$ cat src/rtl/srambo_pkg.sv
// Shared constants for srambo_2: mode encodings, PIA and Axlon addresses, decode
// blocks and the per-mode mapping of PORTB bits onto bank-number bits.
package srambo_pkg;

  typedef enum logic [1:0] {
    MODE_RAMBO     = 2'd0,
    MODE_COMPY     = 2'd1,
    MODE_AXLON     = 2'd2,
    MODE_RAMBO_ALT = 2'd3
  } mode_e;

  localparam logic [15:0] PIA_PORTB_ADDR = 16'hD301;
  localparam logic [15:0] PIA_PBCTL_ADDR = 16'hD303;

  // $CFC0-$CFFF is one 64-byte page: match addr[15:6]
  localparam logic [9:0] AXLON_PAGE = 10'h33F;

  localparam logic [1:0] WINDOW_BASE  = 2'b01;     // $4000-$7FFF, addr[15:14]
  localparam logic [3:0] OS_C_BLK     = 4'hC;      // $C000-$CFFF, addr[15:12]
  localparam logic [4:0] IO_BLK       = 5'b11010;  // $D000-$D7FF, addr[15:11]
  localparam logic [4:0] MATH_BLK     = 5'b11011;  // $D800-$DFFF, addr[15:11]
  localparam logic [4:0] SELFTEST_BLK = 5'b01010;  // $5000-$57FF, addr[15:11]
  localparam logic [2:0] OS_E_BLK     = 3'b111;    // $E000-$FFFF, addr[15:13]
  localparam logic [2:0] CART_A_BLK   = 3'b101;    // $A000-$BFFF, addr[15:13]
  localparam logic [2:0] CART_8_BLK   = 3'b100;    // $8000-$9FFF, addr[15:13]

  // Entry i names the PORTB bit that becomes bank bit i
  localparam logic [3:0][2:0] RAMBO_BANK_ORDER = {3'd6, 3'd5, 3'd3, 3'd2};
  localparam logic [3:0][2:0] COMPY_BANK_ORDER = {3'd7, 3'd6, 3'd3, 3'd2};

  function automatic logic [3:0] pick_bank(input logic [7:0] pb,
                                           input logic [3:0][2:0] order);
    logic [3:0] b;
    b = '0;
    for (int i = 0; i < 4; i++) b[i] = pb[order[i]];
    return b;
  endfunction

endpackage

$ cat src/rtl/srambo_2_pia_portb_shadow.sv
// Snooped copy of the PIA port-B registers (ORB, DDRB, PBCTL) updated on the
// falling edge of o2; undriven port lines read high in the effective portb.
module pia_portb_shadow
  import srambo_pkg::*;
(
  input  logic        o2,
  input  logic        reset,
  input  logic [15:0] addr,
  input  logic [7:0]  data,
  input  logic        n_we,
  input  logic        n_ref,
  input  logic        halt,
  output logic        snoop_wr,
  output logic [7:0]  portb
);

  logic [7:0] orb;
  logic [7:0] ddrb;
  logic [7:0] pbctl;

  // Refresh and ANTIC cycles never carry a CPU write
  assign snoop_wr = n_ref & halt & ~n_we;

  always_ff @(negedge o2) begin
    if (reset) begin
      orb   <= '0;
      ddrb  <= '0;
      pbctl <= '0;
    end else if (snoop_wr) begin
      if (addr == PIA_PBCTL_ADDR) pbctl <= data;
      if (addr == PIA_PORTB_ADDR) begin
        if (pbctl[2]) orb  <= data;
        else          ddrb <= data;
      end
    end
  end

  assign portb = orb | ~ddrb;

  // Only the register-select bit of PBCTL steers anything here
  logic unused_pbctl;
  assign unused_pbctl = ^{pbctl[7:3], pbctl[1:0]};

endmodule

$ cat src/rtl/srambo_2.sv
// SRAM expansion controller: PORTB-shadowed banking, ROM hold bits and memory decode.
// SRAMBO_AXLON_EN adds the Axlon bank register at $CFC0-$CFFF used in mode 2.
module srambo_2
  import srambo_pkg::*;
#(
  parameter int BANK_BITS = 4,
  parameter int RAM_AW    = 15 + BANK_BITS
) (
  input  logic              o2,
  input  logic              reset,
  input  logic [15:0]       addr,
  input  logic [7:0]        data,
  input  logic              n_we,
  input  logic              n_ref,
  input  logic              halt,
  input  logic [1:0]        mode,
  input  logic              rd4,
  input  logic              rd5,
  input  logic              n_mpd,
  output logic [RAM_AW-1:0] ram_addr,
  output logic              bank_hit,
  output logic [7:0]        portb,
  output logic              n_os,
  output logic              n_basic,
  output logic              n_io,
  output logic              n_s4,
  output logic              n_s5,
  output logic              n_ci
);

`ifdef SRAMBO_AXLON_EN
  localparam int MAX_BANK_BITS = 8;
`else
  localparam int MAX_BANK_BITS = 4;
`endif

  if (BANK_BITS < 2 || BANK_BITS > MAX_BANK_BITS) begin : g_bank_bits_check
    $error("srambo_2: BANK_BITS out of range for this build");
  end

  logic snoop_wr;

  pia_portb_shadow u_shadow (
    .o2       (o2),
    .reset    (reset),
    .addr     (addr),
    .data     (data),
    .n_we     (n_we),
    .n_ref    (n_ref),
    .halt     (halt),
    .snoop_wr (snoop_wr),
    .portb    (portb)
  );

  logic halt_r;
  logic os_r, basic_r, st_r;
  logic os_hold, basic_hold, st_hold;
  logic reload;

  // In Compy Shop pb4 and pb5 are bank enables, so ROM bits track portb only
  // while both are off; the registers carry the last unbanked state.
  assign reload     = portb[4] & (portb[5] | (mode != MODE_COMPY));
  assign os_hold    = reload ? portb[0] : os_r;
  assign basic_hold = reload ? portb[1] : basic_r;
  assign st_hold    = reload ? portb[7] : st_r;

  always_ff @(negedge o2) begin
    if (reset) begin
      halt_r  <= 1'b1;
      os_r    <= 1'b1;
      basic_r <= 1'b1;
      st_r    <= 1'b1;
    end else begin
      halt_r  <= halt;
      os_r    <= os_hold;
      basic_r <= basic_hold;
      st_r    <= st_hold;
    end
  end

`ifdef SRAMBO_AXLON_EN
  localparam logic [7:0] AXL_MASK = 8'((16'd1 << BANK_BITS) - 16'd1);
  logic [7:0] axl_r;

  always_ff @(negedge o2) begin
    if (reset)                                 axl_r <= '0;
    else if (snoop_wr && addr[15:6] == AXLON_PAGE) axl_r <= data & AXL_MASK;
  end
`endif

  logic                 bank_en;
  logic [7:0]           bank_full;
  logic [BANK_BITS-1:0] bank;

  always_comb begin
    bank_en   = ~portb[4];
    bank_full = '0;
    case (mode)
      MODE_COMPY: begin
        bank_en        = (~portb[4] & halt_r) | (~portb[5] & ~halt_r);
        bank_full[3:0] = pick_bank(portb, COMPY_BANK_ORDER);
      end
`ifdef SRAMBO_AXLON_EN
      MODE_AXLON: begin
        bank_en   = |axl_r;
        bank_full = axl_r;
      end
`endif
      default: bank_full[3:0] = pick_bank(portb, RAMBO_BANK_ORDER);
    endcase
  end

  assign bank     = bank_full[BANK_BITS-1:0];
  assign bank_hit = (addr[15:14] == WINDOW_BASE) & bank_en;

  logic unused_bank;
  assign unused_bank = ^bank_full;

  always_comb begin
    ram_addr = '0;
    if (bank_hit) ram_addr = {1'b1, bank, addr[13:0]};
    else          ram_addr[15:0] = addr;
  end

  logic os_sel, basic_sel, io_sel, s4_sel, s5_sel;

  always_comb begin
    os_sel    = n_ref & os_hold &
                ((addr[15:12] == OS_C_BLK) |
                 ((addr[15:11] == MATH_BLK) & n_mpd) |
                 (addr[15:13] == OS_E_BLK) |
                 ((addr[15:11] == SELFTEST_BLK) & ~st_hold & ~bank_hit));
    basic_sel = n_ref & (addr[15:13] == CART_A_BLK) & ~basic_hold & ~rd5;
    io_sel    = n_ref & (addr[15:11] == IO_BLK);
    s4_sel    = n_ref & rd4 & (addr[15:13] == CART_8_BLK);
    s5_sel    = n_ref & rd5 & (addr[15:13] == CART_A_BLK);
  end

  assign n_os    = ~os_sel;
  assign n_basic = ~basic_sel;
  assign n_io    = ~io_sel;
  assign n_s4    = ~s4_sel;
  assign n_s5    = ~s5_sel;
  assign n_ci    = ~(os_sel | basic_sel | io_sel | s4_sel | s5_sel | ~n_ref);

endmodule

$ cat config.mk
export PLATFORM = ihp-sg13g2
export DESIGN_NAME = srambo_2
export DESIGN_NICKNAME = d
export VERILOG_FILES = /design/src/rtl/srambo_pkg.sv /design/src/rtl/srambo_2_pia_portb_shadow.sv /design/src/rtl/srambo_2.sv
export SDC_FILE = /design/constraint.sdc
export NUM_CORES = 1
export LEC_CHECK = 0
export ABC_AREA = 1
export BUFFER_PORTS_ARGS = -buffer_cell sg13g2_buf_2
export CORE_ASPECT_RATIO = 0.9
export CORE_MARGIN = 20
export CORE_UTILIZATION = 45
export CTS_BUF_LIST = sg13g2_buf_4
export CTS_CLUSTER_DIAMETER = 100
export DETAILED_ROUTE_END_ITERATION = 10
export HOLD_SLACK_MARGIN = 0.08
export PLACE_DENSITY = 0.74
export SYNTH_ARGS = -nofsm -noshare
export SYNTH_HDL_FRONTEND = slang
export SYNTH_HIERARCHICAL = 1
export SYNTH_SLANG_ARGS = --single-unit
$ cat constraint.sdc
create_clock -name o2 -period 2.42 [get_ports o2]
set_clock_uncertainty 0.2 [all_clocks]
set_input_delay 0.726 -clock o2 [delete_from_list [all_inputs] [get_ports o2]]
set_output_delay 0.726 -clock o2 [all_outputs]
set_load 0.005 [all_outputs]
== Yosys cells after proc, flatten, opt, wreduce, memory -nomap -nowiden ==
Cells that the tools add are included.
Word-level totals
  register bits: 23
  input bits: 34
  output and inout bits: 34
  logic and storage cells: 76
Cells by class
  eq/ne operators: 12
  muxes and demuxes: 7
  bitwise logic cells: 47
  reduce and logical (&&, ||, !) cells: 3
Operators by type and width (count)
  16-bit == test (second input constant): 2
  1-bit bitwise AND: 19
  16-bit 2-to-1 mux: 1
  1-bit NOT: 16
  5-bit == test (second input constant): 2
  1-bit bitwise OR: 10
  3-bit == test (second input constant): 3
  8-bit NOT: 1
  8-bit bitwise OR: 1
  3-bit AND reduction: 2
  5-bit by 4-bit == test with 1-bit output (second input constant): 1
  2-bit by 1-bit == test with 1-bit output (second input constant): 2
  4-bit == test (second input constant): 1
  1-bit 2-to-1 mux: 4
  4-bit 2-to-1 mux: 1
  3-bit 2-to-1 mux: 1
  2-bit by 1-bit != test with 1-bit output (second input constant): 1
  2-bit AND reduction: 1

== Depth between registers and ports, before layout ==
Gate-level depths: netlist (run 1).
  depth in word-level cells: 17
  depth in mapped cells: 10
  depth with buffers taken out: 10

== By module ==
Netlist (run 1), hierarchy kept.
Modules (own cells, without submodules)
  pia_portb_shadow: times used 1, cells each 142, area an instance 1870.6 µm²
  srambo_2: times used 1, cells each 86, area an instance 845.5 µm²

==> flow_summary.json, run 1 <==
{
  "insertedDiodeCount": 0,
  "drtIter0Drc": 89,
  "drive_gt1_share_pct": 42.4,
  "worstPathMaxFanout": 4,
  "end_kind": "output port",
  "wl_metal4_um": 154,
  "cts_tree": "done",
  "clk_latency_ns": 0.20,
  "tightest_slew_ns": 0.166,
  "hpwlAfterDp_um": 5550,
  "grt_max_degree": 9,
  "die_x_um": 122,
  "dr_wl_metal3_um": 2620,
  "cp_data_arrival_time_ns": 2.25,
  "violations": "negative setup slack",
  "grt_pass1_wl_um": 11400,
  "p_leak_uw": 0.0964,
  "port_buffers": 67,
  "core_area_um2": 5550,
  "design.die.area_um2": 13900,
  "setup_slack_ns": -0.752,
  "hold_path_depth": 2,
  "track_usage_pct": 7.61,
  "setup_viol": 37,
  "worstSetupStartpointType": "flop",
  "drv_slew": 0,
  "grt_pass1_vias": 1806,
  "syn_inst": 228,
  "antenna_found_initial": 0,
  "ctsHoldBuffers": 0,
  "ff2ff_setup_slack_ns": 1.28,
  "h-tree-depth": 2,
  "area_delta_synth_final_pct": 70.7,
  "cts_max_path_buffers": 2,
  "initial_core_util_pct": 48.9,
  "pin_count": 68,
  "dr.pass1.iters": 4,
  "fanout_violations": 0,
  "wl_per_cell_um": 19.0,
  "status": "complete, but fails checks",
  "cts_buffers": 5,
  "rsz0062_at_grt": "true",
  "routed.top_layer": "Metal4",
  "place_congestion": 0.504,
  "synth-seq-area-share_pct": 37.9,
  "die_y_um": 114,
  "maxCapViolCount": 0,
  "drt_wl_total_um": 7630,
  "synth.ff_latch_count": 21,
  "synthDistinctLibCells": 24,
  "pre_cts_slack_ns": -0.669,
  "crit_required_ns": 1.49,
  "routed_via_density": 4.56,
  "cts_root_buf": "buf_4",
  "clk_pin_slew_ns": 0.04,
  "hold_path.class": "reg -> reg",
  "hold_violations": 0,
  "setup_tns_ns": -16.66,
  "drcViolationCount": 0,
  "tap_cells": 0,
  "drt-metal2-wl_um": 4850,
  "synth_area_um2": 2720,
  "worstSetupPathType": "reg -> out",
  "cts_sinks": 21,
  "ir_worst_vdd_uv": 2940,
  "syn-mean-instance-area_um2": 11.9,
  "vias": 1827,
  "ant_nets": 0,
  "nets": 434,
  "num_rows": 18,
  "slew_headroom_pct": 93.4,
  "reg2reg_depth": 6,
  "utilization_pct": 83.5,
  "grt_overflow_total": 0,
  "power.density_nw_per_um2": 176,
  "yosys_warnings": 4
}
## worst paths after layout
kind	end	startpoint
worst min-delay path	u_shadow/pbctl[2]	u_shadow/pbctl[2]
worst max register to register	u_shadow/ddrb[0]	u_shadow/pbctl[2]
worst min register to register	u_shadow/pbctl[2]	u_shadow/pbctl[2]
worst max-delay path	n_ci	u_shadow/orb[5]
## placed cells by master, fill, tap and decap left out, drive strengths merged
master / n
a21o: 1
a21oi: 5
and2: 1
and3: 1
buf: 150
dfrbpq: 21
inv: 66
nand2: 61
nand2b: 11
nand3: 28
nand4: 2
nor2: 10
nor2b: 18
nor3: 3
o21ai: 2
tiehi: 21
## registers in the layout, indices dropped and copies added (netlist names)
| name | count |
|---|---|
| u_shadow/orb | 8 |
| u_shadow/ddrb | 8 |
| basic_r | 1 |
| u_shadow/pbctl | 1 |
| os_r | 1 |
| halt_r | 1 |
| st_r | 1 |
## metal layers
layer   GRT usage [%]  up-vias
Metal1              -     1011
Metal4              0        0
Metal3           9.38       36
Metal2           22.7      780
Metal5              0        -
## cells in the mapped netlist
cell | count | area (um2)
nand2_1 | 54 | 392
inv_1 | 40 | 218
nand3_1 | 28 | 254
dfrbpq_1 | 21 | 1030
buf_1 | 16 | 116
nand2b_1 | 10 | 90.7
nor2b_1 | 10 | 90.7
nor2b_2 | 8 | 102
nand2_2 | 7 | 76.2
nor2_2 | 7 | 76.2
a21oi_1 | 5 | 45.4
inv_2 | 4 | 29.0
nor2_1 | 3 | 21.8
nand4_1 | 2 | 21.8
nor3_1 | 2 | 18.1
o21ai_1 | 2 | 18.1
tiehi | 2 | 14.5
a21o_1 | 1 | 12.7
and2_1 | 1 | 9.07
and3_1 | 1 | 12.7
buf_4 | 1 | 14.5
buf_8 | 1 | 23.6
nand2b_2 | 1 | 14.5
nor3_2 | 1 | 16.3
## final cells by class
class | instances | area [um2]
tie | 21 | 152
fill | 233 | 916
clock buffer | 5 | 72.6
inverter | 42 | 318
clock inverter | 24 | 131
sequential | 21 | 1040
timing repair buffer | 145 | 1510
multi-input combinational | 143 | 1420
## report_power, final
part / internal, uW / switching (uW)
logic: 55.3 / 46.6
clock network: 107 / 143
registers: 462 / 0.222
## critical path, stage by stage (launching register included)
cell      delay [ns]
dfrbpq_1        0.18
inv_2           0.03
nand2_2         0.06
inv_2           0.04
nand2_2         0.07
nand2_2         0.07
nand2b_2        0.06
nand2_2         0.04
nand3_1         0.08
nand2_2         0.06
a21oi_2         0.06
buf_2           0.09
## per-stage QoR
stage | cell area, um2 | total power, uW | cells | hold slack, ns
floorplan | 2960 | 542 | 247 | 0.0845
global placement | 3900 | 586 | 360 | 0.135
detailed placement | 3900 | 587 | 360 | 0.137
CTS | 4440 | 804 | 395 | 0.140
global route | 4640 | 859 | 401 | 0.188
finish | 4640 | 816 | 401 | 0.156
## what timing repair did
action	in CTS	in global routing
gates cloned	0	0
pin swaps	19	12
setup endpoints to repair	37	38
gates resized for setup	46	24
setup buffers	11	8
## logic make-up after synthesis
family,after synthesis,synth area share [%]
and+or+nand+nor,135,44.0
buffers and inverters,62,14.8
DFF,21,37.9
AOI/OAI and AO/OA,8,2.81
other,2,0.534
(Power assumes the default switching activity.)
==> run 2, diff against run 1 <==
--- a/config.mk
+++ b/config.mk
@@ -7,6 +7,7 @@
 export LEC_CHECK = 0
 export ABC_AREA = 1
 export BUFFER_PORTS_ARGS = -buffer_cell sg13g2_buf_2
+export CAP_MARGIN = 20
 export CORE_ASPECT_RATIO = 0.9
 export CORE_MARGIN = 20
 export CORE_UTILIZATION = 45
==> constraint.sdc (replaced) <==
create_clock -name o2 -period 2.42 [get_ports o2]
set_clock_uncertainty 0.2 [all_clocks]
set_input_delay 0 -clock o2 [delete_from_list [all_inputs] [get_ports o2]]
set_output_delay 0 -clock o2 [all_outputs]
set_load 0.005 [all_outputs]
==> run 2 against run 1 <==
The flow still finishes with violations (negative setup slack). Setup slack better by 0.65 ns. Sequential power about the same. Cell count fell by 7.0%. First-iteration DRC count decreased by 17%. Power is 3.6% lower. Utilization down 10 points. Critical path depth down 3. Count of clock-buffer cells in the layout unchanged. Clock power is 6% lower. Sequential share of layout area grew 3.0 points. Die area unchanged. Critical path type unchanged. Largest cell class is now multi-input combinational cells. Global-route usage is 0.76 points lower.
==> flow_summary.json, run 2 (synthesized netlist as in run 1, its figures left out) <==
{
  "die_x_um": 122,
  "drive_gt1_share_pct": 32.2,
  "dp.cells": 307,
  "drtIter0Drc": 74,
  "hold_violations": 0,
  "pwr-share-comb_pct": 11.2,
  "initial_core_util_pct": 48.9,
  "grt_pass1_vias": 1747,
  "place_congestion": 0.557,
  "cts_sinks": 21,
  "ant_nets": 0,
  "hold_path_depth": 6,
  "p_leak_uw": 0.116,
  "worstPathMaxFanout": 5,
  "cts_root_buf": "buf_4",
  "fanout_violations": 0,
  "grt_pass1_wl_um": 10500,
  "holdWs_ns": 0.0908,
  "hpwlAfterDp_um": 4960,
  "insertedDiodeCount": 0,
  "wl_per_cell_um": 18.4,
  "cp_slowest_cell": "nand4_1",
  "violations": "negative setup slack",
  "tap_cells": 0,
  "drcViolationCount": 0,
  "cp_slowest_stage_delay_ns": 0.19,
  "port_buffers": 67,
  "worstSetupStartpointType": "flop",
  "antenna_found_initial": 0,
  "status": "complete, but fails checks",
  "crit_required_ns": 2.22,
  "ir_worst_vdd_uv": 2920,
  "clk_pin_slew_ns": 0.03,
  "area_delta_synth_final_pct": 50.0,
  "power.density_nw_per_um2": 193,
  "drt_wl_total_um": 6860,
  "tightest_slew_ns": 0.190,
  "clk_latency_ns": 0.20,
  "maxCapViolCount": 0,
  "critPathBufInv": 3,
  "p_seq_share_pct": 58.9,
  "p_sw_uw": 169,
  "internal-power_uw": 617,
  "grt_overflow_total": 0,
  "cts_max_path_buffers": 2,
  "nets": 406,
  "layout_common_cells": "69 x buf_2, 59 x inv_1, 46 x nand2_1",
  "pre_cts_slack_ns": -0.0180,
  "drv_slew": 0,
  "reg2reg_from": "u_shadow/ddrb[5]",
  "vias": 1695,
  "hold_path_end": "n_s4",
  "setup_slack_ns": -0.0996,
  "cts_tree": "done",
  "slew_headroom_pct": 92.4,
  "layout.cells.non_filler": 373,
  "track_usage_pct": 6.85,
  "r2r-end": "st_r",
  "cp_cell_sequence": "inv_2 > nand2_2 > buf_1 > nand3_1 > nand4_1 > nand2_1 > a21oi_2 > buf_2",
  "largestRegisters": "u_shadow/ddrb x8, u_shadow/orb x8",
  "h-tree-depth": 2,
  "path_delay_family": "simple AND/OR/NAND/NOR gates",
  "hold_path.class": "in -> out",
  "die_y_um": 114,
  "pin_count": 68,
  "critical_path.startpoint": "u_shadow/orb[4]",
  "reg2reg_depth": 15,
  "cp_data_arrival_time_ns": 2.32,
  "layout_commonest_cell": "buf_2",
  "design.die.area_um2": 13900,
  "core_area_um2": 5550,
  "grt_max_degree": 9,
  "dr.pass1.iters": 4,
  "cts_buffers": 5,
  "setup_viol": 6,
  "rsz0062_at_grt": "true",
  "swShare_pct": 21.5,
  "ff2ff_setup_slack_ns": 1.00,
  "num_rows": 18,
  "routed_via_density": 4.54,
  "end_kind": "output port",
  "p_clk_share_pct": 29.9,
  "worstSetupPathType": "reg -> out",
  "hp-start": "addr[13]"
}
## run 2: changes by cell type in the layout (fill, tap and decap cells not counted), moves of 4 or more
cell,change
buf_1,-32
buf_16,-4
buf_2,+4
buf_8,-11
dlygate4sd3_1,+16
inv_1,+12
inv_2,-5
inv_8,-4
nand2_1,+20
nand2_2,-20
## run 2: stage by stage
step | util [%] | area (um2) | TNS (ns) | power (uW)
global route | 73.4 | 4080 | -0.962 | 822
global placement | 61.0 | 3390 | 0 | 574
detailed placement | 61.0 | 3390 | -0.0593 | 574
floorplan | - | 2850 | 0 | 539
CTS | 71.9 | 3990 | -0.0186 | 783
finish | 73.4 | 4080 | -0.230 | 786
## run 2: layout make-up
cell class | instances | area, um2
tie cells | 21 | 152
inverters | 42 | 241
clock inverters | 24 | 131
clock buffers | 5 | 72.6
flip-flops and latches | 21 | 1030
multi-input cells | 143 | 1330
repair buffers | 117 | 1120
fillers | 289 | 1480
## run 2: worst max path at each step
stage,end,cells after the start
after global placement,u_shadow/ddrb[0],10
after CTS,n_ci,11
after floorplan,u_shadow/ddrb[0],8
after detailed placement,u_shadow/ddrb[1],10
final,n_ci,8
after global routing,n_ci,11
## run 2: timing repair
item	4_1_cts	5_1_grt
pin swaps	4	8
endpoints found under the hold margin	18	0
endpoints found under the setup margin	7	10
setup buffers	18	8
hold buffers	16	0
cloned	0	0
gates resized for setup	7	13
## run 2: power by group through the flow
| stage | Combinational [uW] | Sequential [uW] | Clock (uW) |
|---|---|---|---|
| 2_1_floorplan | 32.4 | 466 | 40.2 |
| 3_3_place_gp | 66.9 | 466 | 40.2 |
| 3_5_place_dp | 67.3 | 466 | 40.2 |
| 4_1_cts | 83.4 | 463 | 237 |
| 5_1_grt | 96.8 | 462 | 263 |
| 6_report | 88.4 | 463 | 235 |
## run 2: worst reg2reg max path, delay by kind of cell (launching register included)
kind / cells / stage delay [ns]
DFF: 1 / 0.19
and+or+nand+nor: 6 / 0.36
buffers and inverters: 9 / 0.54
## run 2: metal layers
metal,vias up,global-route usage [%],wire length (um)
Metal1,959,-,-
Metal2,699,17.6,3610
Metal3,37,10.6,3000
Metal4,0,0,252
Metal5,-,0,0
==> run 3, diff against run 2 <==
--- a/config.mk
+++ b/config.mk
@@ -15,7 +15,7 @@
 export CTS_CLUSTER_DIAMETER = 100
 export DETAILED_ROUTE_END_ITERATION = 10
 export HOLD_SLACK_MARGIN = 0.08
-export PLACE_DENSITY = 0.74
+export PLACE_DENSITY_LB_ADDON = 0.25
 export SYNTH_ARGS = -nofsm -noshare
 export SYNTH_HDL_FRONTEND = slang
 export SYNTH_HIERARCHICAL = 1
==> run 3 against run 2 <==
The flow still finishes with violations (negative setup slack). Design area decreased by 2.4%. Largest cell class unchanged. Sequential power is essentially flat. Routed wire length rose by 1.6%.
==> flow_summary.json, run 3 (synthesized netlist as in run 1, its figures left out) <==
{
  "post-route-cell-area_um2": 3980,
  "maxCapViolCount": 0,
  "status": "complete, but fails checks",
  "h-tree-depth": 2,
  "ant_nets": 0,
  "p_leak_uw": 0.122,
  "worstPathMaxFanout": 4,
  "wl_metal4_um": 203,
  "reg2reg_depth": 10,
  "clk_pin_slew_ns": 0.03,
  "drt_wl_total_um": 6970,
  "place_area_um2": 3400,
  "clk_latency_ns": 0.20,
  "initial_core_util_pct": 48.9,
  "cts_max_path_buffers": 2,
  "grt_max_degree": 9,
  "reg2reg_from": "u_shadow/orb[5]",
  "power.density_nw_per_um2": 198,
  "fanout_violations": 0,
  "num_rows": 18,
  "grt_overflow_total": 0,
  "insertedDiodeCount": 0,
  "cp_data_arrival_time_ns": 2.24,
  "track_usage_pct": 6.93,
  "pwr-share-comb_pct": 11.1,
  "drcViolationCount": 0,
  "ir_worst_vdd_uv": 2260,
  "p_clk_share_pct": 30.1,
  "worstSetupStartpointType": "flop",
  "tightest_slew_ns": 0.169,
  "setup_viol": 2,
  "ff2ff_setup_slack_ns": 1.32,
  "hold_path.class": "in -> out",
  "place_congestion": 0.472,
  "rsz0062_at_grt": "true",
  "layout_commonest_cell": "buf_2",
  "p_total_uw": 786,
  "p_seq_share_pct": 58.8,
  "fill_cells": 287,
  "swShare_pct": 21.7,
  "utilization_pct": 71.6,
  "end_kind": "output port",
  "violations": "negative setup slack",
  "setup_slack_ns": -0.0231,
  "holdWs_ns": 0.0944,
  "crit_required_ns": 2.22,
  "p_sw_uw": 171,
  "drt-metal2-wl_um": 4180,
  "routed_via_density": 4.54,
  "cts_sinks": 21,
  "antenna_found_initial": 0,
  "internal-power_uw": 616,
  "tap_cells": 0,
  "die_x_um": 122,
  "design.die.area_um2": 13900,
  "hold_violations": 0,
  "crit_path_end": "n_ci",
  "cts_root_buf": "buf_4",
  "cts_buffers": 5,
  "pre_cts_slack_ns": 0.0476,
  "grt_pass1_vias": 1676,
  "largestRegisters": "u_shadow/ddrb x8, u_shadow/orb x8",
  "wl_per_cell_um": 19.4,
  "drive_gt1_share_pct": 31.1,
  "critical_path.startpoint": "u_shadow/orb[5]",
  "hpwlAfterDp_um": 5130,
  "grt_pass1_wl_um": 10500,
  "dr.pass1.iters": 4,
  "pin_count": 68,
  "drv_slew": 0,
  "die_y_um": 114,
  "nets": 393,
  "vias": 1633,
  "slew_headroom_pct": 93.3,
  "core_area_um2": 5550,
  "port_buffers": 67,
  "dr_wl_metal3_um": 2590,
  "cts_tree": "done",
  "worstSetupPathType": "reg -> out",
  "r2r-end": "os_r",
  "layout_common_cells": "67 x buf_2, 59 x inv_1, 49 x nand2_1",
  "drtIter0Drc": 83,
  "area_delta_synth_final_pct": 46.4
}
run 3: cell type report:
class                      instances  area [um2]  share of cell area [%]
inverter                          42         241                    6.07
sequential                        21        1030                    25.9
timing repair buffer             104        1050                    26.3
clock buffer                       5        72.6                    1.83
multi-input combinational        143        1300                    32.7
tie                               21         152                    3.83
clock inverter                    24         131                    3.29
run 3: critical path, cell delays in order (launching register included):
cell and delay [ns]:
dfrbpq_1 0.18, inv_2 0.04, nand2_2 0.06, inv_2 0.04, nand2_2 0.06, nand2_2 0.07, nand2b_2 0.06, nand2_2 0.04
nand3_1 0.08, nand2_1 0.06, a21oi_1 0.07, buf_2 0.09
run 3: how the worst min path moves through the flow:
stage                        start            to  slack [ns]  depth (start not counted)
after floorplan           addr[15]      bank_hit       -0.17                          1
after global placement    addr[10]  ram_addr[10]       -0.07                          2
after detailed placement  addr[10]  ram_addr[10]       -0.07                          2
after CTS                 addr[13]          n_io        0.08                          4
after global routing      addr[13]          n_io        0.12                          4
final                      mode[1]  ram_addr[16]        0.09                          5
run 3: metrics by stage:
step,cells,TNS (ns)
finish,360,-0.0361
global route,360,-0.542
global placement,306,0
floorplan,247,0
detailed placement,306,0
CTS,353,0
run 3: power groups by stage:
stage	registers (uW)	clock network, uW	logic (uW)
6_report	463	237	87.0
5_1_grt	462	265	96.0
4_1_cts	463	235	84.4
3_5_place_dp	466	40.2	67.9
3_3_place_gp	466	40.2	66.7
2_1_floorplan	466	40.2	32.4
run 3: metal layers:
metal   vias up  part of all wire, %  global-route usage (%)
Metal5        -                    0                       0
Metal4        0                  2.9                       0
Metal3       24                   37                    10.0
Metal2      679                   60                    18.7
Metal1      930                    -                       -
run 3: repair_timing:
item                                    4_1_cts  5_1_grt
hold buffers                                 17        0
resized for setup                             6        6
endpoints found under the setup margin        5       19
endpoints found under the hold margin        18        0
cloned                                        0        0
pin swaps                                     0        6
setup buffers                                 3        8
